<file path="src/rtl/fpga_link_receiver.sv">
`default_nettype none
// ============================================================================
// Module   : fpga_link_receiver
// Brief    : Four-phase link receiver: beat assembly, word FIFO, valid/ready
//            drain after frame end. Optional WAIT timeout: FPGA_LINK_RX_TIMEOUT_EN
// Revision : 1.0
// ============================================================================
module fpga_link_receiver #(
  parameter int LANE_W  = 1,
  parameter int BEATS   = 8,
  parameter int DEPTH   = 4,
  parameter int TIMEOUT = 255
) (
  input  logic                       clock,
  input  logic                       reset,
  input  logic                       send,
  input  logic                       finish,
  input  logic [LANE_W-1:0]          data_in,
  output logic                       acknowledge,
  output logic                       shift,
  output logic                       received,
  output logic                       word_valid,
  output logic [LANE_W*BEATS-1:0]    word_data,
  input  logic                       word_ready,
  output logic [$clog2(DEPTH+1)-1:0] frame_words,
  output logic                       err_overflow,
  output logic                       err_partial,
  output logic                       err_timeout
);

  localparam int WORD_W = LANE_W * BEATS;
  localparam int BCNT_W = $clog2(BEATS + 1);
  localparam int PTR_W  = $clog2(DEPTH);
  localparam int CNT_W  = $clog2(DEPTH + 1);

  localparam logic [BCNT_W-1:0] LAST_BEAT = BCNT_W'(BEATS - 1);
  localparam logic [CNT_W-1:0]  FULL_CNT  = CNT_W'(DEPTH);
  localparam logic [CNT_W-1:0]  ONE_CNT   = CNT_W'(1);

  typedef enum logic [2:0] {
    S_IDLE    = 3'd0,
    S_START   = 3'd1,
    S_WAIT    = 3'd2,
    S_RECV    = 3'd3,
    S_NEXT    = 3'd4,
    S_PROCESS = 3'd5,
    S_END     = 3'd6
  } state_t;

  state_t              state_q, state_d;
  logic [WORD_W-1:0]   sr_q, sr_d;
  logic [BCNT_W-1:0]   beat_q, beat_d;
  logic [WORD_W-1:0]   mem_q [DEPTH];
  logic [PTR_W-1:0]    wr_ptr_q, wr_ptr_d;
  logic [PTR_W-1:0]    rd_ptr_q, rd_ptr_d;
  logic [CNT_W-1:0]    count_q, count_d;
  logic [CNT_W-1:0]    frame_q, frame_d;
  logic                err_ov_q, err_ov_d;
  logic                err_pt_q, err_pt_d;
  logic                ack_q, ack_d;
  logic                shift_q, shift_d;
  logic                recv_q, recv_d;
  logic                wvalid_q, wvalid_d;
  logic                push_en;
  logic [WORD_W-1:0]   shifted;

`ifdef FPGA_LINK_RX_TIMEOUT_EN
  localparam int              TO_W    = $clog2(TIMEOUT + 1);
  localparam logic [TO_W-1:0] TO_LAST = TO_W'(TIMEOUT - 1);
  logic [TO_W-1:0] to_q, to_d;
  logic            err_to_q, err_to_d;
`endif

  // New beat enters at the top; after BEATS shifts the first beat sits in the LSBs.
  assign shifted = {data_in, sr_q[WORD_W-1:LANE_W]};

  always_comb begin
    state_d  = state_q;
    sr_d     = sr_q;
    beat_d   = beat_q;
    wr_ptr_d = wr_ptr_q;
    rd_ptr_d = rd_ptr_q;
    count_d  = count_q;
    frame_d  = frame_q;
    err_ov_d = err_ov_q;
    err_pt_d = err_pt_q;
    push_en  = 1'b0;
`ifdef FPGA_LINK_RX_TIMEOUT_EN
    to_d     = '0;
    err_to_d = err_to_q;
`endif
    case (state_q)
      S_IDLE: begin
        if (send) begin
          state_d  = S_START;
          sr_d     = '0;
          beat_d   = '0;
          wr_ptr_d = '0;
          rd_ptr_d = '0;
          count_d  = '0;
          frame_d  = '0;
          err_ov_d = 1'b0;
          err_pt_d = 1'b0;
`ifdef FPGA_LINK_RX_TIMEOUT_EN
          err_to_d = 1'b0;
`endif
        end
      end
      S_START: begin
        if (!send) state_d = S_WAIT;
      end
      S_WAIT: begin
        if (send) begin
          state_d = S_RECV;
          sr_d    = shifted;
          if (beat_q == LAST_BEAT) begin
            beat_d = '0;
            if (count_q == FULL_CNT) begin
              err_ov_d = 1'b1;
            end else begin
              // No pops happen mid-frame, so frame_q tracks count_q and cannot exceed DEPTH.
              push_en  = 1'b1;
              wr_ptr_d = wr_ptr_q + 1'b1;
              count_d  = count_q + 1'b1;
              frame_d  = frame_q + 1'b1;
            end
          end else begin
            beat_d = beat_q + 1'b1;
          end
        end else if (finish) begin
          state_d = S_PROCESS;
          if (beat_q != '0) begin
            err_pt_d = 1'b1;
            beat_d   = '0;
          end
        end
`ifdef FPGA_LINK_RX_TIMEOUT_EN
        else if (to_q == TO_LAST) begin
          state_d  = S_IDLE;
          err_to_d = 1'b1;
          wr_ptr_d = '0;
          rd_ptr_d = '0;
          count_d  = '0;
          frame_d  = '0;
        end else begin
          to_d = to_q + 1'b1;
        end
`endif
      end
      S_RECV: begin
        state_d = S_NEXT;
      end
      S_NEXT: begin
        if (!send) state_d = S_WAIT;
      end
      S_PROCESS: begin
        if (count_q == '0) begin
          state_d = S_END;
        end else if (word_ready) begin
          rd_ptr_d = rd_ptr_q + 1'b1;
          count_d  = count_q - 1'b1;
          if (count_q == ONE_CNT) state_d = S_END;
        end
      end
      S_END: begin
        if (!finish) state_d = S_IDLE;
      end
      default: begin
        state_d = S_IDLE;
      end
    endcase

    ack_d    = (state_d == S_START) || (state_d == S_NEXT) || (state_d == S_END);
    shift_d  = (state_d == S_RECV);
    recv_d   = (state_d == S_PROCESS);
    wvalid_d = (state_d == S_PROCESS) && (count_d != '0);
  end

  always_ff @(posedge clock or posedge reset) begin
    if (reset) begin
      state_q  <= S_IDLE;
      sr_q     <= '0;
      beat_q   <= '0;
      wr_ptr_q <= '0;
      rd_ptr_q <= '0;
      count_q  <= '0;
      frame_q  <= '0;
      err_ov_q <= 1'b0;
      err_pt_q <= 1'b0;
      ack_q    <= 1'b0;
      shift_q  <= 1'b0;
      recv_q   <= 1'b0;
      wvalid_q <= 1'b0;
      for (int i = 0; i < DEPTH; i++) mem_q[i] <= '0;
`ifdef FPGA_LINK_RX_TIMEOUT_EN
      to_q     <= '0;
      err_to_q <= 1'b0;
`endif
    end else begin
      state_q  <= state_d;
      sr_q     <= sr_d;
      beat_q   <= beat_d;
      wr_ptr_q <= wr_ptr_d;
      rd_ptr_q <= rd_ptr_d;
      count_q  <= count_d;
      frame_q  <= frame_d;
      err_ov_q <= err_ov_d;
      err_pt_q <= err_pt_d;
      ack_q    <= ack_d;
      shift_q  <= shift_d;
      recv_q   <= recv_d;
      wvalid_q <= wvalid_d;
      if (push_en) mem_q[wr_ptr_q] <= shifted;
`ifdef FPGA_LINK_RX_TIMEOUT_EN
      to_q     <= to_d;
      err_to_q <= err_to_d;
`endif
    end
  end

  assign acknowledge  = ack_q;
  assign shift        = shift_q;
  assign received     = recv_q;
  assign word_valid   = wvalid_q;
  assign word_data    = mem_q[rd_ptr_q];
  assign frame_words  = frame_q;
  assign err_overflow = err_ov_q;
  assign err_partial  = err_pt_q;

`ifdef FPGA_LINK_RX_TIMEOUT_EN
  assign err_timeout = err_to_q;
`else
  assign err_timeout = 1'b0;
  // TIMEOUT only shapes logic in the timeout build; this empty block keeps it referenced.
  if (TIMEOUT < 1) begin : g_timeout_unused
  end
`endif

endmodule
`default_nettype wire
</file>
<file path="config.mk">
export PLATFORM = ihp-sg13g2
export DESIGN_NAME = fpga_link_receiver
export DESIGN_NICKNAME = d
export VERILOG_FILES = /design/src/rtl/fpga_link_receiver.sv
export SDC_FILE = /design/constraint.sdc
export NUM_CORES = 1
export LEC_CHECK = 0
export BUFFER_PORTS_ARGS = -buffer_cell sg13g2_buf_2
export CAP_MARGIN = 20
export CORE_MARGIN = 30
export CORE_UTILIZATION = 46
export DETAILED_ROUTE_END_ITERATION = 16
export PLACE_DENSITY_LB_ADDON = 0.1
export SLEW_MARGIN = 10
export SYNTH_ARGS = -nofsm -noshare
export SYNTH_HDL_FRONTEND = slang
export SYNTH_SLANG_ARGS = --single-unit
</file>
<file path="constraint.sdc">
create_clock -name clock -period 2.3 [get_ports clock]
set_input_delay 0.345 -clock clock [delete_from_list [all_inputs] [get_ports clock]]
set_output_delay 0.345 -clock clock [all_outputs]
set_load 0.01 [all_outputs]
</file>
<file path="ihp-sg13g2_excerpts/config.mk">
# Some lines of ihp-sg13g2/config.mk
# The design's config.mk overrides what is set with ?=.
export DONT_USE_CELLS += \
sg13g2_lgcp_1 \
sg13g2_sighold \
sg13g2_slgcp_1 \
sg13g2_dfrbp_2
export MIN_ROUTING_LAYER    ?= Metal2
export MAX_ROUTING_LAYER    ?= Metal5
</file>
<file path="ihp-sg13g2_excerpts/tech.lef">
# Some lines of ihp-sg13g2/lef/sg13g2_tech.lef
LAYER Metal1
  TYPE ROUTING ;
  DIRECTION HORIZONTAL ;
  PITCH 0.42 ;
  WIDTH 0.16 ;
END Metal1
LAYER Metal2
  TYPE ROUTING ;
  DIRECTION VERTICAL ;
  PITCH 0.48 ;
  WIDTH 0.20 ;
END Metal2
LAYER Metal3
  TYPE ROUTING ;
  DIRECTION HORIZONTAL ;
  PITCH 0.42 ;
  WIDTH 0.20 ;
END Metal3
LAYER Metal4
  TYPE ROUTING ;
  DIRECTION VERTICAL ;
  PITCH 0.48 ;
  WIDTH 0.20 ;
END Metal4
LAYER Metal5
  TYPE ROUTING ;
  DIRECTION HORIZONTAL ;
  PITCH 0.42 ;
  WIDTH 0.20 ;
END Metal5
# Some lines of ihp-sg13g2/lef/sg13g2_stdcell.lef
SITE CoreSite
  CLASS CORE ;
  SIZE 0.48 BY 3.78 ;
END CoreSite
</file>
<file path="ihp-sg13g2_excerpts/setRC.tcl">
# Some lines of ihp-sg13g2/setRC.tcl
# kohm/um and pF/um, for estimates until the routed wires are extracted.
set_layer_rc -layer Metal2 -resistance 2.53519E-03 -capacitance 1.69121E-04
set_layer_rc -layer Metal3 -resistance 1.54329E-03 -capacitance 1.82832E-04
set_layer_rc -layer Metal4 -resistance 6.31424E-04 -capacitance 1.66454E-04
set_layer_rc -layer Metal5 -resistance 6.84051E-04 -capacitance 8.57431E-05
set_wire_rc -signal -resistance 2.07259E-03 -capacitance 1.73072E-04
set_wire_rc -clock -resistance 2.48603E-03 -capacitance 1.44812E-04
</file>
<file path="ihp-sg13g2_excerpts/cells.lib">
/* Excerpt of the cell library that the flow read, with its values unchanged. Cells: for some kinds
   of gate, the type with the most instances after synthesis. Some cells of the worst setup path
   after layout are included. Delay tables are given for some arcs of that path, cut to the rows and
   columns near its slews and loads. Of an arc's conditions, only those that set its delay on the
   path are kept. Other cells, attributes and tables are omitted. */
/* ihp-sg13g2/lib/sg13g2_stdcell_typ_1p20V_25C.lib */
library (sg13g2_stdcell_typ_1p20V_25C) {
  delay_model : table_lookup;
  capacitive_load_unit (1,pf);
  leakage_power_unit : "1pW";
  time_unit : "1ns";
  voltage_unit : "1V";
  input_threshold_pct_fall : 50;
  input_threshold_pct_rise : 50;
  nom_temperature : 25;
  nom_voltage : 1.2;
  output_threshold_pct_fall : 50;
  output_threshold_pct_rise : 50;
  slew_lower_threshold_pct_fall : 20;
  slew_lower_threshold_pct_rise : 20;
  slew_upper_threshold_pct_fall : 80;
  slew_upper_threshold_pct_rise : 80;
  operating_conditions (sg13g2_stdcell_typ_1p20V_25C) {
    process : 1;
    temperature : 25;
    voltage : 1.2;
  }
  lu_table_template (TIMING_DELAY_7x7ds1) {
    variable_1 : input_net_transition;
    variable_2 : total_output_net_capacitance;
  }
  cell (sg13g2_buf_1) {
    area : 7.2576;
    pin (X) {
      direction : "output";
      function : "A";
      timing () {
        related_pin : "A";
        timing_sense : positive_unate;
        timing_type : combinational;
        cell_rise (TIMING_DELAY_7x7ds1) {
          index_1 ("0.174, 0.3294, 0.6408");
          index_2 ("0.0234, 0.039, 0.0648, 0.108");
          values ( \
            "0.170779, 0.214343, 0.286279, 0.406452", \
            "0.202704, 0.246186, 0.317797, 0.437829", \
            "0.249008, 0.292117, 0.363637, 0.483223" \
          );
        }
      }
    }
    pin (A) {
      direction : "input";
      capacitance : 0.00226339;
    }
  }
  cell (sg13g2_buf_2) {
    area : 9.072;
    pin (X) {
      direction : "output";
      function : "A";
      timing () {
        related_pin : "A";
        timing_sense : positive_unate;
        timing_type : combinational;
        cell_fall (TIMING_DELAY_7x7ds1) {
          index_1 ("0.0186, 0.0966");
          index_2 ("0.001, 0.0468");
          values ( \
            "0.0610477, 0.122568", \
            "0.0973287, 0.160149" \
          );
        }
      }
    }
    pin (A) {
      direction : "input";
      capacitance : 0.00261926;
    }
  }
  cell (sg13g2_dfrbpq_1) {
    area : 48.9888;
    cell_leakage_power : 510.516;
    pin (Q) {
      direction : "output";
      function : "IQ";
      timing () {
        related_pin : "CLK";
        timing_sense : non_unate;
        timing_type : rising_edge;
        cell_rise (TIMING_DELAY_7x7ds1) {
          index_1 ("0.0186, 0.0966");
          index_2 ("0.039, 0.0648");
          values ( \
            "0.264872, 0.336742", \
            "0.303134, 0.374646" \
          );
        }
      }
    }
    pin (CLK) {
      direction : "input";
      capacitance : 0.00276968;
    }
    pin (D) {
      direction : "input";
      capacitance : 0.00141962;
    }
    pin (RESET_B) {
      direction : "input";
      capacitance : 0.00508666;
    }
    ff (IQ,IQN) {
      clear : "RESET_B'";
      clocked_on : "CLK";
      next_state : "D";
    }
  }
  cell (sg13g2_inv_1) {
    area : 5.4432;
    cell_leakage_power : 63.0032;
    pin (Y) {
      direction : "output";
      function : "!(A)";
    }
    pin (A) {
      direction : "input";
      capacitance : 0.00286745;
    }
  }
  cell (sg13g2_mux2_1) {
    area : 18.144;
    cell_leakage_power : 246.339;
    pin (X) {
      direction : "output";
      function : "(!S*A0)+(S*A1)";
    }
    pin (A0) {
      direction : "input";
      capacitance : 0.00278055;
    }
    pin (A1) {
      direction : "input";
      capacitance : 0.00288461;
    }
    pin (S) {
      direction : "input";
      capacitance : 0.00505031;
    }
  }
  cell (sg13g2_mux4_1) {
    area : 38.1024;
    pin (X) {
      direction : "output";
      function : "(A0*(!S0*!S1))+(A1*(S0*!S1))+(A2*(!S0*S1))+(A3*(S0*S1))";
      timing () {
        related_pin : "S0";
        timing_sense : negative_unate;
        timing_type : combinational;
        when : "(A2 * !A3 * S1)";
        cell_fall (TIMING_DELAY_7x7ds1) {
          index_1 ("0.174, 0.3294, 0.6408");
          index_2 ("0.001, 0.0234");
          values ( \
            "0.259685, 0.3404", \
            "0.296848, 0.377372", \
            "0.352369, 0.433161" \
          );
        }
      }
    }
    pin (A0) {
      direction : "input";
      capacitance : 0.0027824;
    }
    pin (A1) {
      direction : "input";
      capacitance : 0.00275974;
    }
    pin (A2) {
      direction : "input";
      capacitance : 0.00278105;
    }
    pin (A3) {
      direction : "input";
      capacitance : 0.00284281;
    }
    pin (S0) {
      direction : "input";
      capacitance : 0.00824878;
    }
    pin (S1) {
      direction : "input";
      capacitance : 0.00501805;
    }
  }
  cell (sg13g2_nor2_1) {
    area : 7.2576;
    cell_leakage_power : 82.9235;
    pin (Y) {
      direction : "output";
      function : "!(A+B)";
    }
    pin (A) {
      direction : "input";
      capacitance : 0.00304068;
    }
    pin (B) {
      direction : "input";
      capacitance : 0.00291906;
    }
  }
  cell (sg13g2_o21ai_1) {
    area : 9.072;
    cell_leakage_power : 126.64;
    pin (Y) {
      direction : "output";
      function : "!((A1+A2)*B1)";
    }
    pin (A1) {
      direction : "input";
      capacitance : 0.00337155;
    }
    pin (A2) {
      direction : "input";
      capacitance : 0.0033406;
    }
    pin (B1) {
      direction : "input";
      capacitance : 0.00320963;
    }
  }
}
</file>
## The excerpt's cells in the synthesized netlist

Cells by type:

| library cell | number | total area (µm²) |
|---|---|---|
| dfrbpq_1 | 62 | 3037.3 |
| mux2_1 | 33 | 598.8 |
| inv_1 | 19 | 103.4 |
| o21ai_1 | 18 | 163.3 |
| nor2_1 | 16 | 116.1 |
| mux4_1 | 8 | 304.8 |
| buf_1 | 7 | 50.8 |
| buf_2 | 4 | 36.3 |
| other types (24) | 89 | 904.9 |
| all cells | 256 | 5315.7 |

## Cell delays on the worst setup path of the routed design

With extracted wires. A load is pins plus wire; the timer also models wire resistance, so a delay can differ from the table's value at that load.

| start of the path | value |
|---|---|
| path type | flip-flop to output port |
| clock arrival at the launching flip-flop | 0.3232 ns |

Arcs:

| library cell | timing arc | edges | wire delay to the input (ns) | input transition (ns) | load (pF) | arc delay (ns) | output arrival (ns) |
|---|---|---|---|---|---|---|---|
| dfrbpq_1 | CLK -> Q | rise -> rise | 0.0000 | 0.0309 | 0.0558 | 0.3173 | 0.6405 |
| buf_1 | A -> X | rise -> rise | 0.0006 | 0.2302 | 0.0601 | 0.2836 | 0.9248 |
| mux4_1 | S0 -> X | rise -> fall | 0.0008 | 0.2490 | 0.0045 | 0.2902 | 1.2157 |
| buf_2 | A -> X | fall -> fall | 0.0000 | 0.0457 | 0.0138 | 0.0908 | 1.3066 |

| at the end point | value |
|---|---|
| arrival time | 1.3069 ns |
| required time | 1.9550 ns |
| setup slack | 0.6481 ns |

==> results.md <==
- Tapcell Cnt: 0
- Failing checks: fanout limit
- Area leader, netlist: dfrbpq_1
- Final worst path period share: 71.8%
- RSZ-0062 raised after global routing: no
- Crit start category: register
- Setup violators final: 0
- Gr ovfl total: 0
- Final WL: 8760 um
- Die W: 168 um
- Max-Cap Viols: 0
- Hold Crit Class: input pin to register
- CTS root buffer: buf_4
- Design area: 5960 um^2
- Clk slew on worst S/H paths: 0.03 ns
- Syn Area/Cell: 20.8 um^2
- H-tree Lvls: 4
- Ys Warns: 1
- Global-route wire length before repair: 13700 um
- Vias in the first global route: 2191
- Hold Path Stages: 2
- Die H: 168 um
- FP Rows: 28
- Clock Skew: 0.00470 ns
- Placed Instance Area: 5560 um^2
- Slew @ Worst Pin: 0.377 ns
- Slowest CP cell: dfrbpq_1
- Via count: 1971
- Final Max Slew Viols: 0
- R2R depth: 6
- Post-CTS setup buffer count: 0
- Final net count: 312
- CP arrival: 1.31 ns
- Min Tclk post-route: 1.65 ns
- Drt drc: 0
- Internal power: 2.40 mW
- Antenna-violating nets left: 0
- Max Freq: 0.605 GHz
- R2R setup slack: 0.73 ns
- Flops & latches, synth: 62
- Reg2reg end: mem_q[17]
- Pwr/cell area: 514 nW/um^2
- Synth area leaders: dfrbpq_1 (57%), mux2_1 (11%), mux4_1 (5.7%)
- Slew HR: 85.0%
- Crit-path max cell delay: 0.32 ns
- Sequential-to-total area share from yosys stat: 57.1%
- Yosys cell types: 32
- Crit Path Max Fanout: 6
- Most frequent cells after synthesis: dfrbpq_1 (62), mux2_1 (33), inv_1 (19)
- Layout Utilization: 52.6%
- Tot GR Track Use: 4.37%
- # hold bufs at CTS: 0
- Die Area: 28100 um^2
- Clock Tree Buf Depth: 2
- Crit path buf inv count: 2
- Initial Util: 46.9%
- Crit path kind: register to output pin
- Cell chain of the critical path: buf_1 -> mux4_1 -> buf_2
- Post-synth top area share: 57.1%
- Switching share of power: 21.6%
- Reg2reg start: state_q[0]
- Psw: 0.662 mW
- CTS tree: built
- Critical Path RT: 1.96 ns
- ANT cells: 0
- Clock sinks: 62
- Mapped Area: 5320 um^2
- CP Capture Type: output pin
- Pins over their fanout limit: 1
- Fill count: 624
- Final Hold Vio Count: 0
- GP Congestion: 0.482
- Comb pwr share: 16.9%
- Dpl hpwl: 6240 um
- Iteration-0 DRC Markers: 94
- Count leader, synth: dfrbpq_1
- Leak pwr: 369 nW
- Crit path max-delay family: buffers and inverters
- Clk network pwr share: 26.7%
- Core area: 11300 um^2
- Seq pwr share: 56.4%
- Clock buffer count from CTS: 17
- Worst skew pair latency: 0.33 ns
- Hold path start: data_in
- Cts repair resizes: 0
- Hold EP: mem_q[31]
- Ys flop type: dfrbpq_1
- Total power: 3.06 mW
- Max VDD drop: 0.00783 V
- Largest net degree at the start of global routing: 17
- Min Hold Slack: 0.243 ns
- Status: complete, but fails checks
- Fin Setup TNS: 0 ns
- Share of cells above drive strength 1: 15.0%
- Synth-to-Final Area Change: 12.2%
- DR vias/cell: 6.44
- Wire length per cell: 28.6 um
- Synth Instances: 256
- DRT Pass-1 Iters: 4
- PortBufs: 22
- Mapped Nets: 262
- IO Pins: 24
- Initial antenna violation count: 0
[layer usage]
metal	GRT usage, %	vias up	share of wire [%]	wire length [um]
Metal5	0	-	0	0
Metal4	0	0	0.31	27
Metal3	7.78	11	49	4290
Metal2	9.90	893	51	4440
Metal1	-	1067	-	-
[area by class of cell]
class	instances	area, um^2	share of cell area (%)
clock buffer	17	392	6.57
clock inverter	2	10.9	0.183
inverter	19	103	1.73
multi-input combinational	162	2060	34.5
sequential	62	3040	50.9
tie	1	7.26	0.122
timing repair buffer	43	356	5.96
[power by group through the flow]
stage,Sequential [mW],Combinational (mW),Clock (mW)
final,1.73,0.517,0.818
after global routing,1.74,0.573,0.874
after CTS,1.73,0.524,0.832
after detailed placement,1.75,0.519,0
after global placement,1.75,0.519,0
after floorplan,1.70,0.425,0
[cells in the final DEF (no fill, tap or decap), drive strengths merged, types with 6 or more instances in the layout]
cell type,instances
buf,60
nand2,15
o21ai,18
a22oi,13
a21oi,14
nor2,17
nor2b,6
dfrbpq,62
mux2,33
mux4,8
nor3,7
inv,21
[logic make-up after synthesis]
kind of cell | after synthesis | share of synthesized area [%]
compound gates | 50 | 9.34
buf+inv | 31 | 4.03
flops | 62 | 57.1
mux | 41 | 17.0
other cells | 1 | 0.137
simple gates | 71 | 12.4
[sequential cells by signal, summed over array words and instances, names as in the netlist, 2 cells and up]
name	count
sr_q	7
state_q	3
frame_words	3
count_q	3
wr_ptr_q	2
mem_q	32
rd_ptr_q	2
beat_q	4
[worst max path at each step]
| stage | from | to | cells after the start | slack [ns] |
|---|---|---|---|---|
| 2_1_floorplan | reset | acknowledge | 1 | 0.66 |
| 3_3_place_gp | send | mem_q[19] | 7 | 0.67 |
| 3_5_place_dp | send | mem_q[21] | 7 | 0.63 |
| 4_1_cts | rd_ptr_q[1] | word_data[4] | 3 | 0.63 |
| 5_1_grt | rd_ptr_q[1] | word_data[2] | 3 | 0.59 |
| 6_report | rd_ptr_q[1] | word_data[4] | 3 | 0.65 |
[worst reg2reg max path, delay by kind of cell (launching register included)]
kind,cells,stage delay [ns]
buffers and inverters,1,0.23
DFF,1,0.24
muxes,1,0.18
and+or+nand+nor,4,0.80
[metrics by stage]
| stage | worst slack, ns | cells |
|---|---|---|
| 2_1_floorplan | 0.660 | 256 |
| 3_3_place_gp | 0.670 | 287 |
| 3_5_place_dp | 0.629 | 287 |
| 4_1_cts | 0.626 | 306 |
| 5_1_grt | 0.589 | 306 |
| 6_report | 0.648 | 306 |
Note: power is estimated with default switching activity, not from simulation.
